Note: the PDK is modified. The flow below ran on ASAP7 with modified .lib files, in which the cells' delays, pin capacitances and power were randomly rescaled. The results are therefore not those of the original ASAP7. The other PDK files (.lef, .gds, wire RC) are unchanged.

[src/rtl/sa_feeder.sv]
// sa_feeder: front-end sequencer for systolic_array.
// Loads stationary weights one row per beat, streams activations with a
// triangular skew, flushes with zeros after the last token and tracks
// per-column result validity aligned to the array's psum outputs.

`ifndef ARRAY_ROW
`define ARRAY_ROW 12
`endif
`ifndef ARRAY_COL
`define ARRAY_COL 8
`endif
`ifndef DATA_WIDTH
`define DATA_WIDTH 8
`endif

module sa_feeder #(
  parameter int unsigned ARRAY_ROW  = `ARRAY_ROW,
  parameter int unsigned ARRAY_COL  = `ARRAY_COL,
  parameter int unsigned DATA_WIDTH = `DATA_WIDTH
) (
  input  logic                            clk,
  input  logic                            rst_n,
  input  logic                            w_valid,
  output logic                            w_ready,
  input  logic [ARRAY_COL*DATA_WIDTH-1:0] w_data,
  input  logic                            a_valid,
  output logic                            a_ready,
  input  logic [ARRAY_ROW*DATA_WIDTH-1:0] a_data,
  input  logic                            a_last,
  output logic [ARRAY_ROW-1:0]            row_load_en,
  output logic [ARRAY_COL*DATA_WIDTH-1:0] in_weight_vec,
  output logic                            en_compute,
  output logic [ARRAY_ROW*DATA_WIDTH-1:0] in_act_vec,
  output logic [ARRAY_COL-1:0]            col_valid,
  output logic                            busy,
  output logic                            done
);

  // Valid pipeline spans stage 0 plus ARRAY_ROW+ARRAY_COL-1 delay stages.
  localparam int unsigned VLD_D  = ARRAY_ROW + ARRAY_COL;
  localparam int unsigned WCNT_W = (ARRAY_ROW > 1) ? $clog2(ARRAY_ROW) : 1;
  localparam int unsigned DCNT_W = $clog2(ARRAY_ROW + ARRAY_COL);

  typedef enum logic [1:0] {
    IDLE   = 2'd0,
    LOAD_W = 2'd1,
    STREAM = 2'd2,
    DRAIN  = 2'd3
  } state_t;

  state_t              state;
  state_t              next_state;
  logic [WCNT_W-1:0]   w_cnt;
  logic [DCNT_W-1:0]   drain_cnt;
  logic [VLD_D-1:0]    vld_q;
  logic                w_accept_c;
  logic                a_accept_c;

  // Next-state decode and handshake qualification.
  always_comb begin
    next_state = state;
    w_accept_c = 1'b0;
    a_accept_c = 1'b0;
    case (state)
      IDLE: begin
        if (w_valid) begin
          next_state = LOAD_W;
        end else if (a_valid) begin
          next_state = STREAM;
        end
      end
      LOAD_W: begin
        w_accept_c = w_valid & w_ready;
        if (w_accept_c && (w_cnt == WCNT_W'(ARRAY_ROW - 1))) begin
          next_state = IDLE;
        end
      end
      STREAM: begin
        a_accept_c = a_valid & a_ready;
        if (a_accept_c && a_last) begin
          next_state = DRAIN;
        end
      end
      DRAIN: begin
        if (drain_cnt == DCNT_W'(ARRAY_ROW + ARRAY_COL - 1)) begin
          next_state = IDLE;
        end
      end
      default: next_state = IDLE;
    endcase
  end

  // State register.
  always_ff @(posedge clk or negedge rst_n) begin
    if (!rst_n) begin
      state <= IDLE;
    end else begin
      state <= next_state;
    end
  end

  // Registered control outputs, derived from the state being entered.
  always_ff @(posedge clk or negedge rst_n) begin
    if (!rst_n) begin
      w_ready    <= 1'b0;
      a_ready    <= 1'b0;
      en_compute <= 1'b0;
      busy       <= 1'b0;
      done       <= 1'b0;
    end else begin
      w_ready    <= (next_state == LOAD_W);
      a_ready    <= (next_state == STREAM);
      en_compute <= (next_state == STREAM) || (next_state == DRAIN);
      busy       <= (next_state != IDLE);
      done       <= (state == DRAIN) &&
                    (drain_cnt == DCNT_W'(ARRAY_ROW + ARRAY_COL - 2));
    end
  end

  // Weight beat counter; holds across gaps and wraps after the last row.
  always_ff @(posedge clk or negedge rst_n) begin
    if (!rst_n) begin
      w_cnt <= '0;
    end else if (w_accept_c) begin
      w_cnt <= (w_cnt == WCNT_W'(ARRAY_ROW - 1)) ? '0 : w_cnt + WCNT_W'(1);
    end
  end

  // Drain counter; zero in the first DRAIN cycle, counts every cycle after.
  always_ff @(posedge clk or negedge rst_n) begin
    if (!rst_n) begin
      drain_cnt <= '0;
    end else if (state != DRAIN) begin
      drain_cnt <= '0;
    end else begin
      drain_cnt <= drain_cnt + DCNT_W'(1);
    end
  end

  // Weight load strobe and data, presented for one cycle per accepted beat.
  always_ff @(posedge clk or negedge rst_n) begin
    if (!rst_n) begin
      row_load_en   <= '0;
      in_weight_vec <= '0;
    end else if (w_accept_c) begin
      row_load_en   <= ARRAY_ROW'(1) << w_cnt;
      in_weight_vec <= w_data;
    end else begin
      row_load_en   <= '0;
      in_weight_vec <= '0;
    end
  end

  // Token valid pipeline; column c taps the stage ARRAY_ROW+c cycles back.
  always_ff @(posedge clk or negedge rst_n) begin
    if (!rst_n) begin
      vld_q <= '0;
    end else begin
      vld_q <= {vld_q[VLD_D-2:0], a_accept_c};
    end
  end

  assign col_valid = vld_q[VLD_D-1:ARRAY_ROW];

  // Per-row skew lines: row r holds r+1 registers, so row r lags row 0 by r.
  for (genvar r = 0; r < int'(ARRAY_ROW); r++) begin : g_skew
    logic [DATA_WIDTH-1:0] dl [r+1];

    // Capture the accepted element (or a zero bubble) and shift it down.
    always_ff @(posedge clk or negedge rst_n) begin
      if (!rst_n) begin
        for (int k = 0; k <= r; k++) begin
          dl[k] <= '0;
        end
      end else begin
        dl[0] <= a_accept_c ? a_data[r*DATA_WIDTH +: DATA_WIDTH] : '0;
        for (int k = 1; k <= r; k++) begin
          dl[k] <= dl[k-1];
        end
      end
    end

    assign in_act_vec[r*DATA_WIDTH +: DATA_WIDTH] = dl[r];
  end

endmodule

[config.mk]
export PLATFORM = asap7
export DESIGN_NAME = sa_feeder
export DESIGN_NICKNAME = d
export VERILOG_FILES = /design/src/rtl/sa_feeder.sv
export SDC_FILE = /design/constraint.sdc
export NUM_CORES = 1
export LEC_CHECK = 0
export BUFFER_PORTS_ARGS = -buffer_cell BUFx2_ASAP7_75t_R
export CORE_MARGIN = 0.75
export CORE_UTILIZATION = 42
export CORNER = WC
export CTS_BUF_LIST = BUFx8_ASAP7_75t_R
export DETAILED_ROUTE_END_ITERATION = 6
export PLACE_DENSITY_LB_ADDON = 0.25
export SYNTH_ARGS = -nofsm -noshare
export SYNTH_HDL_FRONTEND = slang
export SYNTH_SLANG_ARGS = --single-unit
export WC_NLDM_LIB_FILES = /design/modified/asap7sc7p5t_AO_RVT_SS_nldm_211120.lib /design/modified/asap7sc7p5t_INVBUF_RVT_SS_nldm_220122.lib /design/modified/asap7sc7p5t_OA_RVT_SS_nldm_211120.lib /design/modified/asap7sc7p5t_SIMPLE_RVT_SS_nldm_211120.lib /design/modified/asap7sc7p5t_SEQ_RVT_SS_nldm_220123.lib
[constraint.sdc]
# times in ps, capacitances in fF
create_clock -name clk -period 410 [get_ports clk]
set_clock_uncertainty 20 [all_clocks]
set_input_delay 41 -clock clk [delete_from_list [all_inputs] [get_ports clk]]
set_output_delay 41 -clock clk [all_outputs]
set_load 0.5 [all_outputs]
[asap7_excerpts/config.mk]
# From asap7/config.mk (excerpt)
# A value set with ?= is a default, which the design's own settings replace.
export DONT_USE_CELLS          = *x1p*_ASAP7* *xp*_ASAP7*
export DONT_USE_CELLS          += SDF* ICG*
export MIN_ROUTING_LAYER       ?= M2
export MIN_CLK_ROUTING_LAYER   ?= M4
export MAX_ROUTING_LAYER       ?= M7
[asap7_excerpts/tech.lef]
# From asap7/lef/asap7_tech_1x_201209.lef (excerpt)
LAYER M1
  TYPE ROUTING ;
  DIRECTION VERTICAL ;
  PITCH 0.036 ;
  WIDTH 0.018 ;
END M1
LAYER M2
  TYPE ROUTING ;
  DIRECTION HORIZONTAL ;
  WIDTH 0.018 ;
  PITCH 0.045 0.036 ;
END M2
LAYER M3
  TYPE ROUTING ;
  DIRECTION VERTICAL ;
  PITCH 0.036 ;
  WIDTH 0.018 ;
END M3
LAYER M4
  TYPE ROUTING ;
  DIRECTION HORIZONTAL ;
  PITCH 0.048 ;
  WIDTH 0.024 ;
END M4
LAYER M5
  TYPE ROUTING ;
  DIRECTION VERTICAL ;
  PITCH 0.048 ;
  WIDTH 0.024 ;
END M5
LAYER M6
  TYPE ROUTING ;
  DIRECTION HORIZONTAL ;
  PITCH 0.064 ;
  WIDTH 0.032 ;
END M6
LAYER M7
  TYPE ROUTING ;
  DIRECTION VERTICAL ;
  PITCH 0.064 ;
  WIDTH 0.032 ;
  TYPE ROUTING ;
  DIRECTION VERTICAL ;
END M7
# From asap7/lef/asap7sc7p5t_28_R_1x_220121a.lef (excerpt)
SITE asap7sc7p5t
  CLASS CORE ;
  SIZE 0.054 BY 0.270 ;
END asap7sc7p5t
[asap7_excerpts/setRC.tcl]
# From asap7/setRC.tcl (excerpt)
# Resistance in kohm and capacitance in fF, per um of wire. Final timing uses extracted values instead.
set_layer_rc -layer M2 -resistance 4.62311E-02 -capacitance 1.84542E-01
set_layer_rc -layer M3 -resistance 3.63251E-02 -capacitance 1.53955E-01
set_layer_rc -layer M4 -resistance 2.03083E-02 -capacitance 1.89434E-01
set_layer_rc -layer M5 -resistance 1.93005E-02 -capacitance 1.71593E-01
set_layer_rc -layer M6 -resistance 1.18619E-02 -capacitance 1.76146E-01
set_layer_rc -layer M7 -resistance 1.25311E-02 -capacitance 1.47030E-01
set_wire_rc -signal -resistance 3.23151E-02 -capacitance 1.73323E-01
set_wire_rc -clock -resistance 5.13971E-02 -capacitance 1.44549E-01
[asap7_excerpts/modified/cells.lib]
/* modified .lib: these are not the original PDK's values */
/* An excerpt, not the whole library; the values are the modified ones that the flow read. It holds,
   for a selection of cell families, the type with the most total area after synthesis of run 1. It
   also covers part of the worst setup path after layout of run 1. Some of that path's arcs have
   their delay table, with only the index points near the path's slews and loads. Further tables are
   examples, with their first few index points only. All files have the units and conditions of the
   first. Everything else is left out. */
/* /design/modified/asap7sc7p5t_AO_RVT_SS_nldm_211120.lib (modified) */
library (asap7sc7p5t_AO_RVT_SS_nldm_211120) {
  delay_model : table_lookup;
  capacitive_load_unit (1,ff);
  leakage_power_unit : "1pW";
  time_unit : "1ps";
  voltage_unit : "1V";
  input_threshold_pct_fall : 50;
  input_threshold_pct_rise : 50;
  nom_voltage : 0.63;
  output_threshold_pct_fall : 50;
  output_threshold_pct_rise : 50;
  slew_lower_threshold_pct_fall : 10;
  slew_lower_threshold_pct_rise : 10;
  slew_upper_threshold_pct_fall : 90;
  slew_upper_threshold_pct_rise : 90;
  lu_table_template (delay_template_7x7_x1) {
    variable_1 : input_net_transition;
    variable_2 : total_output_net_capacitance;
  }
  cell (AO21x2_ASAP7_75t_R) {
    area : 0.10206;
    leakage_power () {
      value : 2127.44;
    }
    pin (Y) {
      direction : output;
      function : "(A1 * A2) + (B)";
      max_capacitance : 92.16;
      timing () {
        related_pin : "A1";
        timing_sense : positive_unate;
        timing_type : combinational;
        cell_rise (delay_template_7x7_x1) {
          index_1 ("5, 10, 20");
          index_2 ("1.44, 2.88");
          values ( \
            "28.702, 34.3396", \
            "29.9876, 35.6229", \
            "32.473, 38.0845" \
          );
        }
      }
    }
    pin (A1) {
      direction : input;
      capacitance : 0.540701;
    }
    pin (A2) {
      direction : input;
      capacitance : 0.55617;
    }
    pin (B) {
      direction : input;
      capacitance : 0.556802;
    }
  }
}
/* /design/modified/asap7sc7p5t_INVBUF_RVT_SS_nldm_220122.lib (modified) */
library (asap7sc7p5t_INVBUF_RVT_SS_nldm_211120) {
  lu_table_template (delay_template_7x7_x1) {
    variable_1 : input_net_transition;
    variable_2 : total_output_net_capacitance;
  }
  power_lut_template (power_template_7x7_x1) {
    variable_1 : input_transition_time;
    variable_2 : total_output_net_capacitance;
  }
  cell (BUFx2_ASAP7_75t_R) {
    area : 0.0729;
    leakage_power () {
      value : 1320.13;
    }
    pin (Y) {
      direction : output;
      function : "A";
      max_capacitance : 92.16;
    }
    pin (A) {
      direction : input;
      capacitance : 0.460915;
    }
  }
  cell (BUFx3_ASAP7_75t_R) {
    area : 0.08748;
    pin (Y) {
      direction : output;
      function : "A";
      max_capacitance : 92.16;
      timing () {
        related_pin : "A";
        timing_sense : positive_unate;
        timing_type : combinational;
        cell_rise (delay_template_7x7_x1) {
          index_1 ("20, 40");
          index_2 ("23.04, 46.08");
          values ( \
            "54.0229, 89.5565", \
            "58.8777, 94.4208" \
          );
        }
      }
    }
    pin (A) {
      direction : input;
      capacitance : 0.534813;
    }
  }
  cell (INVx1_ASAP7_75t_R) {
    area : 0.04374;
    leakage_power () {
      value : 643.514;
    }
    pin (Y) {
      direction : output;
      function : "!A";
      max_capacitance : 46.08;
      timing () {
        related_pin : "A";
        timing_sense : negative_unate;
        timing_type : combinational;
        cell_rise (delay_template_7x7_x1) {
          index_1 ("40, 80");
          index_2 ("0.72, 1.44");
          values ( \
            "19.966, 26.5579", \
            "26.4626, 35.6415" \
          );
        }
      }
      internal_power () {
        related_pin : "A";
        rise_power (power_template_7x7_x1) {
          index_1 ("5, 10, 20");
          index_2 ("0.72, 1.44, 2.88");
          values ( \
            "0.171622, 0.174272, 0.176155", \
            "0.166716, 0.170493, 0.172713", \
            "0.161095, 0.163706, 0.166488" \
          );
        }
      }
    }
    pin (A) {
      direction : input;
      capacitance : 0.54404;
    }
  }
}
/* /design/modified/asap7sc7p5t_OA_RVT_SS_nldm_211120.lib (modified) */
library (asap7sc7p5t_OA_RVT_SS_nldm_211120) {
  lu_table_template (delay_template_7x7_x1) {
    variable_1 : input_net_transition;
    variable_2 : total_output_net_capacitance;
  }
  cell (OA21x2_ASAP7_75t_R) {
    area : 0.10206;
    leakage_power () {
      value : 2271.07;
    }
    pin (Y) {
      direction : output;
      function : "(A1 * B) + (A2 * B)";
      max_capacitance : 92.16;
      timing () {
        related_pin : "A1";
        timing_sense : positive_unate;
        timing_type : combinational;
        cell_rise (delay_template_7x7_x1) {
          index_1 ("5, 10, 20");
          index_2 ("1.44, 2.88, 5.76");
          values ( \
            "32.9151, 39.2395, 50.278", \
            "34.584, 40.9171, 51.9592", \
            "38.347, 44.6499, 55.7004" \
          );
        }
      }
    }
    pin (A1) {
      direction : input;
      capacitance : 0.461705;
    }
    pin (A2) {
      direction : input;
      capacitance : 0.488632;
    }
    pin (B) {
      direction : input;
      capacitance : 0.478447;
    }
  }
}
/* /design/modified/asap7sc7p5t_SIMPLE_RVT_SS_nldm_211120.lib (modified) */
library (asap7sc7p5t_SIMPLE_RVT_SS_nldm_211120) {
  lu_table_template (delay_template_7x7_x1) {
    variable_1 : input_net_transition;
    variable_2 : total_output_net_capacitance;
  }
  power_lut_template (power_template_7x7_x1) {
    variable_1 : input_transition_time;
    variable_2 : total_output_net_capacitance;
  }
  cell (AND2x2_ASAP7_75t_R) {
    area : 0.08748;
    pin (Y) {
      direction : output;
      function : "(A * B)";
      max_capacitance : 92.16;
      timing () {
        related_pin : "B";
        timing_sense : positive_unate;
        timing_type : combinational;
        cell_rise (delay_template_7x7_x1) {
          index_1 ("40, 80, 160");
          index_2 ("1.44, 2.88");
          values ( \
            "41.8953, 47.9338", \
            "51.7544, 57.9711", \
            "65.3087, 71.7767" \
          );
        }
      }
    }
    pin (A) {
      direction : input;
      capacitance : 0.366947;
    }
    pin (B) {
      direction : input;
      capacitance : 0.402118;
    }
  }
  cell (AND2x4_ASAP7_75t_R) {
    area : 0.1458;
    leakage_power () {
      value : 2529.48;
    }
    pin (Y) {
      direction : output;
      function : "(A * B)";
      max_capacitance : 184.32;
      internal_power () {
        related_pin : "B";
        rise_power (power_template_7x7_x1) {
          index_1 ("5, 10");
          index_2 ("2.88, 5.76, 11.52");
          values ( \
            "0.360127, 0.375605, 0.38953", \
            "0.354868, 0.369851, 0.383988" \
          );
        }
      }
    }
    pin (A) {
      direction : input;
      capacitance : 0.781307;
    }
    pin (B) {
      direction : input;
      capacitance : 0.750196;
    }
  }
  cell (AND4x1_ASAP7_75t_R) {
    area : 0.10206;
    pin (Y) {
      direction : output;
      function : "(A * B * C * D)";
      max_capacitance : 46.08;
      timing () {
        related_pin : "B";
        timing_sense : positive_unate;
        timing_type : combinational;
        cell_rise (delay_template_7x7_x1) {
          index_1 ("10, 20, 40, 80");
          index_2 ("0.72, 1.44, 2.88, 5.76");
          values ( \
            "45.3235, 52.3114, 64.0837, 85.0261", \
            "47.6832, 54.7391, 66.4809, 87.4466", \
            "52.8091, 59.7026, 71.4225, 92.365", \
            "61.5944, 68.752, 80.7664, 101.863" \
          );
        }
      }
    }
    pin (A) {
      direction : input;
      capacitance : 0.45351;
    }
    pin (B) {
      direction : input;
      capacitance : 0.418972;
    }
    pin (C) {
      direction : input;
      capacitance : 0.415993;
    }
    pin (D) {
      direction : input;
      capacitance : 0.431714;
    }
  }
  cell (NAND2x1_ASAP7_75t_R) {
    area : 0.08748;
    leakage_power () {
      value : 877.114;
    }
    pin (Y) {
      direction : output;
      function : "(!A) + (!B)";
      max_capacitance : 46.08;
      timing () {
        related_pin : "A";
        timing_sense : negative_unate;
        timing_type : combinational;
        cell_rise (delay_template_7x7_x1) {
          index_1 ("5, 10");
          index_2 ("0.72, 1.44, 2.88");
          values ( \
            "12.5298, 16.5029, 24.2816", \
            "13.9062, 17.9133, 25.7243" \
          );
        }
      }
    }
    pin (A) {
      direction : input;
      capacitance : 0.971144;
    }
    pin (B) {
      direction : input;
      capacitance : 0.970666;
    }
  }
  cell (NOR3x1_ASAP7_75t_R) {
    area : 0.16038;
    leakage_power () {
      value : 1505.17;
    }
    pin (Y) {
      direction : output;
      function : "(!A * !B * !C)";
      max_capacitance : 46.08;
      timing () {
        related_pin : "A";
        timing_sense : negative_unate;
        timing_type : combinational;
        cell_rise (delay_template_7x7_x1) {
          index_1 ("5, 10");
          index_2 ("0.72, 1.44, 2.88");
          values ( \
            "12.3677, 16.6533, 24.9868", \
            "13.3162, 17.6483, 26.0269" \
          );
        }
      }
    }
    pin (A) {
      direction : input;
      capacitance : 1.12535;
    }
    pin (B) {
      direction : input;
      capacitance : 1.09086;
    }
    pin (C) {
      direction : input;
      capacitance : 1.0498;
    }
  }
  cell (OR3x1_ASAP7_75t_R) {
    area : 0.08748;
    leakage_power () {
      value : 660.957;
    }
    pin (Y) {
      direction : output;
      function : "(A) + (B) + (C)";
      max_capacitance : 46.08;
      timing () {
        related_pin : "A";
        timing_sense : positive_unate;
        timing_type : combinational;
        cell_rise (delay_template_7x7_x1) {
          index_1 ("5, 10, 20");
          index_2 ("0.72, 1.44, 2.88");
          values ( \
            "15.9782, 20.026, 27.7825", \
            "17.4267, 21.4944, 29.2875", \
            "20.3154, 24.3616, 32.0661" \
          );
        }
      }
    }
    pin (A) {
      direction : input;
      capacitance : 0.593113;
    }
    pin (B) {
      direction : input;
      capacitance : 0.551775;
    }
    pin (C) {
      direction : input;
      capacitance : 0.552338;
    }
  }
  cell (TIEHIx1_ASAP7_75t_R) {
    area : 0.04374;
    leakage_power () {
      value : 0.519119;
    }
    pin (H) {
      direction : output;
      function : "1";
    }
  }
  cell (XNOR2x2_ASAP7_75t_R) {
    area : 0.16038;
    leakage_power () {
      value : 1443.18;
    }
    pin (Y) {
      direction : output;
      function : "(A * B) + (!A * !B)";
      max_capacitance : 92.16;
      timing () {
        related_pin : "A";
        timing_sense : positive_unate;
        timing_type : combinational;
        when : "B";
        cell_rise (delay_template_7x7_x1) {
          index_1 ("5, 10, 20");
          index_2 ("1.44, 2.88");
          values ( \
            "22.2359, 26.3395", \
            "23.1587, 27.2638", \
            "24.9774, 29.075" \
          );
        }
      }
    }
    pin (A) {
      direction : input;
      capacitance : 0.739797;
    }
    pin (B) {
      direction : input;
      capacitance : 0.704209;
    }
  }
}
/* /design/modified/asap7sc7p5t_SEQ_RVT_SS_nldm_220123.lib (modified) */
library (asap7sc7p5t_SEQ_RVT_SS_nldm_220123) {
  lu_table_template (delay_template_7x7) {
    variable_1 : input_net_transition;
    variable_2 : total_output_net_capacitance;
  }
  power_lut_template (passive_power_template_7x1) {
    variable_1 : input_transition_time;
  }
  cell (DFFASRHQNx1_ASAP7_75t_R) {
    area : 0.37908;
    leakage_power () {
      value : 3083.38;
    }
    pin (QN) {
      direction : output;
      function : "IQN";
      max_capacitance : 46.08;
      timing () {
        related_pin : "CLK";
        timing_sense : non_unate;
        timing_type : rising_edge;
        cell_fall (delay_template_7x7) {
          index_1 ("10, 20, 40");
          index_2 ("2.88, 5.76");
          values ( \
            "75.0825, 89.6631", \
            "77.6974, 92.2844", \
            "82.6064, 97.1834" \
          );
        }
      }
    }
    pin (CLK) {
      direction : input;
      capacitance : 0.416623;
      internal_power () {
        when : "(!D * !RESETN * !SETN * !QN)";
        rise_power (passive_power_template_7x1) {
          index_1 ("5, 10");
          values ( \
            "0.284439, 0.282333" \
          );
        }
      }
    }
    pin (D) {
      direction : input;
      capacitance : 0.506699;
    }
    pin (RESETN) {
      direction : input;
      capacitance : 0.675864;
    }
    pin (SETN) {
      direction : input;
      capacitance : 0.985354;
    }
    ff (IQN,IQNN) {
      clear : "!SETN";
      clocked_on : "CLK";
      next_state : "!D";
      preset : "!RESETN";
    }
  }
}
Results with the modified .lib:
### Word level (Yosys, flattened, before mapping)

Index checks and enable logic that the tools add are counted.

| word-level totals | value |
|---|---|
| output and inout port bits | 185 |
| flip-flop bits (word level) | 736 |
| latch bits | 0 |
| memories | 0 |
| input port bits | 165 |
| RAM bits | 0 |
| ROM bits | 0 |

| cells by class | value |
|---|---|
| shift operators | 1 |
| reductions and logical operators | 6 |
| $mul | 0 |
| equal/unequal tests | 10 |
| add/sub/neg operators | 2 |
| bitwise gates (word level) | 2 |
| divide/modulo/power cells | 0 |
| magnitude comparators | 0 |
| muxes and demuxes | 24 |

Operators by type and width:

| kind | number |
|---|---|
| 8-bit 2-to-1 mux | 12 |
| 64-bit 2-to-1 mux | 1 |
| 12-bit 2-to-1 mux | 1 |
| 1-bit by 4-bit left shift with 12-bit output, first input constant | 1 |
| 5-bit == test, second input constant | 2 |
| 2-bit 2-to-1 mux | 5 |
| 2-bit == test, second input constant | 4 |
| 2-bit one-hot mux with 4 select lines | 1 |
| 5-bit by 1-bit adder with 5-bit output, second input constant | 1 |
| 5-bit 2-to-1 mux | 1 |
| 4-bit by 1-bit adder with 4-bit output, second input constant | 1 |
| 2-bit by 1-bit == test with 1-bit output, second input constant | 2 |
| 4-bit == test, second input constant | 1 |
| 4-bit 2-to-1 mux | 1 |
| 1-bit logical AND | 3 |
| 1-bit AND | 2 |
| 2-bit zero test | 1 |
| 1-bit 2-to-1 mux | 2 |
| 2-bit != test, second input constant | 1 |
| 2-bit nonzero test | 1 |
| 1-bit logical OR | 1 |

### Logic depth before layout (Yosys ltp)

Gate-level depths: netlist of run 1.

| logic depth | value |
|---|---|
| word-level depth | 6 |
| depth in mapped cells | 7 |
| depth with buffers taken out | 5 |

### Worst setup path before layout of run 1

OpenSTA, ideal clock, no wires.

| timing | value |
|---|---|
| path kind | reg2reg |
| start | register state[0] |
| end | register row_load_en[8] |
| path buffers | 1 |
| data arrival time | 270.4 ps |
| stages on the path, launching flop included | 6 |
| slack | 96.8 ps |
| setup time | 22.8 ps |
| period minus slack after synthesis | 313.2 ps |
| cell sequence | DFFASRHQNx1 INVx1 AND4x1 AND2x2 AND4x2 BUFx3 |

| on the way | value |
|---|---|
| longest elaborated chain between the ends | 3 |

RTL lines:

| item | RTL line | source |
|---|---|---|
| start: declaration | 51 | `state_t state;` |
| start signal: assignment | 98 | `state <= next_state;` |
| 2-bit by 1-bit == test with 1-bit output | 64 | `case (state)` |
| 1-bit 2-to-1 mux | 64 |  |
| 12-bit 2-to-1 mux | 145 | `end else if (w_accept_c) begin` |
| end signal: assignment | 146 | `row_load_en <= ARRAY_ROW'(1) << w_cnt;` |
| end: declaration | 30 | `output logic [ARRAY_ROW-1:0] row_load_en,` |

No other way between the ends.
A chain may end at the register's enable or synchronous reset.

### Final worst setup path of run 1

| timing | value |
|---|---|
| start | register state[0] |
| end | register in_weight_vec[4] |

| on the way | value |
|---|---|
| longest elaborated chain between the ends | 3 |

RTL lines:

| item | RTL line | source |
|---|---|---|
| 2-bit by 1-bit == test with 1-bit output | 64 |  |
| 1-bit 2-to-1 mux | 64 |  |
| 64-bit 2-to-1 mux | 145 |  |
| end signal: assignment | 147 | `in_weight_vec <= w_data;` |
| end: declaration | 31 | `output logic [ARRAY_COL*DATA_WIDTH-1:0] in_weight_vec,` |

No other way between the ends.

### Use of the excerpt's cells after synthesis of run 1

Cells by type:

| library cell | number | total area (sq um) |
|---|---|---|
| DFFASRHQNx1 | 735 | 278.624 |
| INVx1 | 732 | 32.018 |
| AND2x4 | 89 | 12.976 |
| BUFx2 | 105 | 7.654 |
| AND2x2 | 78 | 6.823 |
| BUFx3 | 10 | 0.875 |
| AND4x1 | 5 | 0.510 |
| XNOR2x2 | 3 | 0.481 |
| OA21x2 | 3 | 0.306 |
| OR3x1 | 3 | 0.262 |
| AO21x2 | 2 | 0.204 |
| NAND2x1 | 2 | 0.175 |
| NOR3x1 | 1 | 0.160 |
| TIEHIx1 | 1 | 0.044 |
| types not in the excerpt (17) | 39 | 5.934 |
| total | 1808 | 347.048 |

### Worst setup path after layout of run 1, arc by arc

With extracted wires. A load is pins plus wire; the timer also models wire resistance, so a delay can differ from the table's value at that load.

| launch | value |
|---|---|
| path kind | reg2reg |
| launch clock arrival | 88.5 ps |

Arc by arc:

| library cell | timing arc | edges | wire delay to the input (ps) | input slew (ps) | fanout | output load (fF) | cell delay (ps) | output arrival (ps) |
|---|---|---|---|---|---|---|---|---|
| DFFASRHQNx1 | CLK to QN | rise to fall | 0.0 | 14.6 | 6 | 4.22 | 83.0 | 171.5 |
| INVx1 | A to Y | fall to rise | 0.2 | 53.5 | 3 | 1.42 | 29.4 | 201.0 |
| AND4x1 | B to Y | rise to rise | 0.1 | 34.5 | 3 | 1.66 | 60.1 | 261.2 |
| BUFx3 | A to Y | rise to rise | 0.1 | 39.6 | 65 | 36.23 | 66.4 | 327.6 |
| AND2x2 | B to Y | rise to rise | 24.9 | 159.9 | 1 | 0.81 | 62.5 | 415.0 |
| BUFx2 | A to Y | rise to rise | 0.1 | 21.1 | 1 | 0.75 | 20.0 | 435.0 |

| at the end point | value |
|---|---|
| data arrival time | 435.1 ps |
| required time | 454.7 ps |
| slack | 19.6 ps |

Results with the modified .lib:
==> summary.txt, run 1 <==
Outcome
  • Status: finished clean

CTS
  • Clk slew on worst S/H paths: 15 ps
  • CTS Sinks: 735
  • Cts bufs inserted: 93
  • Clk buf depth: 3
  • Clk Latency, worst-skew pair: 90 ps
  • Root Driver: BUFx8
  • CTS HTree Levels: 3
  • # Post-CTS Setup Buffers: 0
  • CTS tree: built

Yosys
  • Synthesized cell area: 347 µm²
  • Largest family of logic cells by synthesized area: buffers and inverters
  • Post-synthesis simple-gate area fraction: 6.95%
  • Adder-Cell Fraction of Synth Area: 0%
  • FFs w/ async S/R, synth: 100%
  • Commonest register cell after synthesis: DFFASRHQNx1
  • Unique masters post-synth: 31
  • Synth area leaders: DFFASRHQNx1 (80%), INVx1 (9.2%), AND2x4 (3.7%), BUFx2 (2.2%), AND2x2 (2.0%)
  • YS warnings: 1
  • Top cell type by total area after synthesis: DFFASRHQNx1
  • Post-synthesis register bit count: 735
  • Gate Count Post-Synth: 1808
  • Syn Area/Cell: 0.192 µm²
  • XOR/XNOR Fraction of Synth Area: 0.185%
  • Seq/Total Area, Yosys: 80.3%
  • Area share of the largest cell type after synthesis: 80.3%
  • Compound-Gate Fraction of Synth Area: 0.286%

Detailed routing
  • WL per Instance: 1.34 µm
  • Vias: 18100
  • Vias/cell: 4.89
  • 1st-iter DRT viols: 430
  • # DRC: 0
  • DRT antenna net count: 0
  • WL final: 4950 µm
  • Initial DRT Pass Iterations: 4

Final layout
  • Post-route cell area: 463 µm²
  • Commonest non-fill, non-tap cell in the layout: BUFx2
  • Nets: 3534
  • Most frequent cells in the layout: BUFx2 (831), INVx1 (768), DFFASRHQNx1 (735), TIEHIx1 (735), BUFx8 (115)
  • Fillers: 3872
  • Post-Route Utilization: 56.4%
  • Share of cells above drive strength 1: 34.2%
  • Syn-to-layout area delta: 33.5%
  • Ant diodes: 0

Setup path
  • Critical Path RT: 455 ps
  • CP Capture Type: flip-flop
  • CP max FO: 65
  • Crit path arrival time: 435 ps
  • Crit Path Class: reg2reg
  • Crit start category: flip-flop

Global routing
  • Largest net degree at the start of global routing: 69
  • First-pass GRT wire length: 8420 µm
  • Global route overflow: 0
  • Total GRT Usage: 6.84%
  • Number of global-route vias before repair: 18800

Place
  • Final RePlAce weighted congestion: 0.549
  • DP Area: 405 µm²
  • Post-Place Worst Slack: 50.1 ps
  • DP Wirelength: 3110 µm
  • PortBufs: 349

Die
  • Initial cell density of the core: 42.2%
  • Num rows: 106
  • Die Y: 30.2 µm
  • Core ar.: 822 µm²
  • Die width: 30.2 µm
  • # IOs: 350
  • Die ar.: 915 µm²

STA
  • Setup_tns: 0 ps
  • Crit path time final: 390 ps
  • Unrepaired setup endpoints after global routing: no
  • Slew @ Worst Pin: 160 ps
  • Top achievable clock speed: 2.56 GHz
  • Endpoints failing hold: 0
  • Slew Limit Fails: 0
  • Setup violators final: 0
  • Setup ws final: 19.6 ps
  • Post-route clock period utilization: 95.2%
  • Rel. slew slack: 50.0%

Min path
  • Worst hold path type: in2async

Power
  • IR Drop Worst-Case VDD: 3.72 mV
  • Power Dens Cells: 7730 nW/µm²
  • Leakage Power: 3140 nW

Flow run
  • Max Cap Viol: 0
## worst paths after layout
path	startpoint	to	slack, ps	depth (start not counted)
worst min register to register	vld_q[9]	vld_q[10]	23	1
worst max register to register	state[0]	in_weight_vec[4]	20	5
worst max-delay path	state[0]	in_weight_vec[4]	20	5
max in group asynchronous	rst_n	g_skew[0].dl[6]	293	4
worst min-delay path	rst_n	g_skew[8].dl[70]	9	4
min in group clk	a_data[56]	g_skew[7].dl[56]	15	5
## cells in the mapped netlist, types with 2 or more instances
master / count
AND2x2: 78
AND2x4: 89
AND3x1: 8
AND4x1: 5
AND4x2: 2
AND5x2: 6
AO21x2: 2
BUFx12f: 3
BUFx2: 105
BUFx3: 10
BUFx6f: 6
DFFASRHQNx1: 735
INVx1: 732
INVx2: 2
NAND2x1: 2
OA21x2: 3
OR2x2: 2
OR3x1: 3
XNOR2x2: 3
## routing by layer
| layer | GRT usage [%] | wire length, µm |
|---|---|---|
| M5 | 2.80 | 290 |
| M2 | 12.7 | 1520 |
| M4 | 2.60 | 446 |
| M6 | 0 | 0 |
| M3 | 15.3 | 2700 |
| M7 | 0 | 0 |
## registers in the layout, indices dropped and copies added (netlist names), 4 cells and up
register,count
drain_cnt,5
g_skew.dl,536
row_load_en,12
in_act_vec,88
vld_q,20
w_cnt,4
in_weight_vec,64
## critical path, cell delays in order, from the launching register on
cell and delay [ps]:
DFFASRHQNx1 83, INVx1 29, AND4x1 60, BUFx3 66, AND2x2 62, BUFx2 20
## report_power, final
part / switching (mW) / leakage, nW / internal, mW
Clock: 0.546 / 292 / 1.24
Combinational: 0.161 / 1820 / 0.259
Sequential: 0.0277 / 1030 / 1.34
## stage by stage
stage	cells	total power, mW	hold slack, ps
floorplan	2542	1.59	0.944
global placement	3056	1.69	28.8
detailed placement	3056	1.70	29.2
CTS	3703	3.60	4.97
global route	3703	3.69	5.84
finish	3703	3.58	9.21
## repair_timing
item                       4_1_cts  5_1_grt
hold buffers                   484        0
hold endpoints to repair       230        0
setup endpoints to repair        0        0
## layout make-up
cell class	count	area (µm²)	area share, %
Sequential cell	735	279	60.1
Timing Repair Buffer	857	63.6	13.7
Inverter	736	32.3	6.98
Tie cell	735	32.1	6.94
Multi-Input combinational cell	211	25.7	5.56
Clock buffer	113	19.8	4.27
Tap cell	266	7.76	1.67
Clock inverter	50	3.40	0.733
## cells by family after synthesis
logic type,count (synthesis)
AOI/OAI and AO/OA,8
xor gates and xnor gates,4
buffers and inverters,861
DFF,735
other,1
and+or+nand+nor,199
Power figures use the tool's default switching activity.
==> inputs of run 2 (changes only) <==
- HOLD_SLACK_MARGIN: default -> 10.0
Results with the modified .lib:
==> run 2 against run 1 <==
Against the previous run:
- utilization grew 1.3 points
- critical endpoint is now in_weight_vec[52]
- maximum frequency grew 0.53%
- power grew 0.86%
- worst setup slack gained 2.1 ps
- combinational power grew 7.3%
- largest power group unchanged
==> summary.txt, run 2 (synthesis gave the netlist of run 1 again) <==
Detailed routing
  • WL final: 5300 µm
  • 1st-iter DRT viols: 466
  • WL per Instance: 1.38 µm
  • DRT antenna net count: 0
  • Vias/cell: 4.94
  • M2 WL: 1610 µm
  • Vias: 19000
  • Initial DRT Pass Iterations: 5
  • M3 routed WL: 2920 µm
  • # DRC: 0
  • DR WL M4: 475 µm

STA
  • Setup_tns: 0 ps
  • Post-route clock period utilization: 94.7%
  • Slew Limit Fails: 0
  • Slew @ Worst Pin: 155 ps
  • Crit path time final: 388 ps
  • Unrepaired setup endpoints after global routing: no
  • Endpoints failing hold: 0
  • Setup violators final: 0
  • Top achievable clock speed: 2.58 GHz
  • Rel. slew slack: 51.6%

Final layout
  • Largest reg by FF count: g_skew.dl
  • Fillers: 3775
  • Syn-to-layout area delta: 36.5%
  • Max FFs per register: 536
  • Post-route cell area: 474 µm²
  • Share of cells above drive strength 1: 36.8%
  • Ant diodes: 0
  • Most frequent cells in the layout: BUFx2 (972), INVx1 (768), DFFASRHQNx1 (735), TIEHIx1 (735), BUFx8 (115)
  • Nets: 3675
  • Commonest non-fill, non-tap cell in the layout: BUFx2

Power
  • Combinational Power Share: 12.5%
  • IR Drop Worst-Case VDD: 3.46 mV
  • Final Power: 3.61 mW
  • Leakage Power: 3230 nW
  • Internal: 2.87 mW
  • Power share of the clock group: 49.5%
  • Sequential Power Share: 38.0%
  • Power Dens Cells: 7630 nW/µm²
  • Switch Pwr: 0.744 mW
  • Sw Ratio: 20.6%

CTS
  • Clk slew on worst S/H paths: 15 ps
  • Cts bufs inserted: 93
  • # Post-CTS Setup Buffers: 0
  • Clk buf depth: 3
  • Hold buffers post-CTS: 618
  • CTS HTree Levels: 3
  • CTS tree: built
  • CTS Sinks: 735
  • Clk Latency, worst-skew pair: 91 ps
  • Root Driver: BUFx8

Min path
  • Hold path depth: 5
  • Hold EP: g_skew[2].dl[16]
  • Hold Crit Start: a_data[16]
  • Worst hold path type: in2reg

Setup path
  • Crit start category: flip-flop
  • CP max FO: 65
  • Worst r2r path cells: 5
  • Crit-path max cell delay: 83 ps
  • R2R setup slack: 22 ps
  • Worst flop-to-flop path endpoint: in_weight_vec[52]
  • Critical Path RT: 456 ps
  • Slowest CP cell: DFFASRHQNx1
  • Cell Chain, Critical Path: INVx1 > AND4x1 > BUFx3 > AND2x2 > BUFx2
  • Worst R2R Start: state[0]
  • Crit Path Class: reg2reg
  • CP Capture Type: flip-flop
  • Crit path arrival time: 434 ps

Global routing
  • Total GRT Usage: 7.26%
  • Largest net degree at the start of global routing: 69
  • First-pass GRT wire length: 8880 µm
  • Number of global-route vias before repair: 19600
  • Global route overflow: 0

Die
  • Initial cell density of the core: 42.2%
  • Num rows: 106
  • # IOs: 350
  • Die width: 30.2 µm
  • Die Y: 30.2 µm
  • Die ar.: 915 µm²
  • Core ar.: 822 µm²

Outcome
  • Status: finished clean

Place
  • DP Wirelength: 3110 µm
  • Final RePlAce weighted congestion: 0.549
  • DP Area: 405 µm²
  • PortBufs: 349

Flow run
  • Max Cap Viol: 0
## run 2: changes by cell type in the layout (fill, tap and decap cells not counted), sizes merged
| cell | previous run | this run |
|---|---|---|
| BUF | 970 | 1111 |
## run 2: worst max-delay path: cells and delay by family (launching register included)
kind,cells,cell delay [ps]
buf+inv,3,125
simple gates,2,122
flops,1,83
## run 2: power by group through the flow
stage / clock network, mW / logic (mW) / registers, mW
floorplan: 0 / 0.207 / 1.38
global placement: 0 / 0.302 / 1.39
detailed placement: 0 / 0.306 / 1.39
CTS: 1.82 / 0.441 / 1.37
global route: 1.87 / 0.474 / 1.37
finish: 1.79 / 0.453 / 1.37
## run 2: final cells by class
cell class / count / area (µm²) / share of cell area (%)
sequential: 735 / 279 / 58.8
timing repair buffer: 998 / 73.9 / 15.6
inverter: 736 / 32.3 / 6.82
tie: 735 / 32.1 / 6.79
multi-input combinational: 211 / 25.7 / 5.44
clock buffer: 113 / 19.8 / 4.17
tap: 266 / 7.76 / 1.64
clock inverter: 50 / 3.40 / 0.717
## run 2: worst max-delay path by stage
stage               startpoint  cells past startpoint                end
floorplan             state[0]                      5     row_load_en[8]
global placement      state[0]                      4  in_weight_vec[16]
detailed placement    state[0]                      4  in_weight_vec[10]
CTS                   state[0]                      5  in_weight_vec[10]
global route          state[0]                      5   in_weight_vec[7]
finish                state[0]                      5  in_weight_vec[52]
## run 2: per-stage QoR
stage               hold WS, ps  util (%)  worst slack (ps)  cells
floorplan                 0.944         -              96.8   2542
global placement           28.8      49.2              54.7   3056
detailed placement         29.2      49.2              50.1   3056
CTS                        10.1      57.5              29.0   3837
global route               10.0      57.6              12.2   3844
finish                     17.9      57.6              21.7   3844
## run 2: metal layers
metal / up-vias / share of wire [%] / global-route usage [%]
M1: 7356 / - / -
M2: 10300 / 30 / 13.4
M3: 925 / 55 / 16.5
M4: 373 / 9.0 / 2.62
M5: 0 / 5.7 / 2.90
M6: 0 / 0 / 0
M7: - / 0 / 0
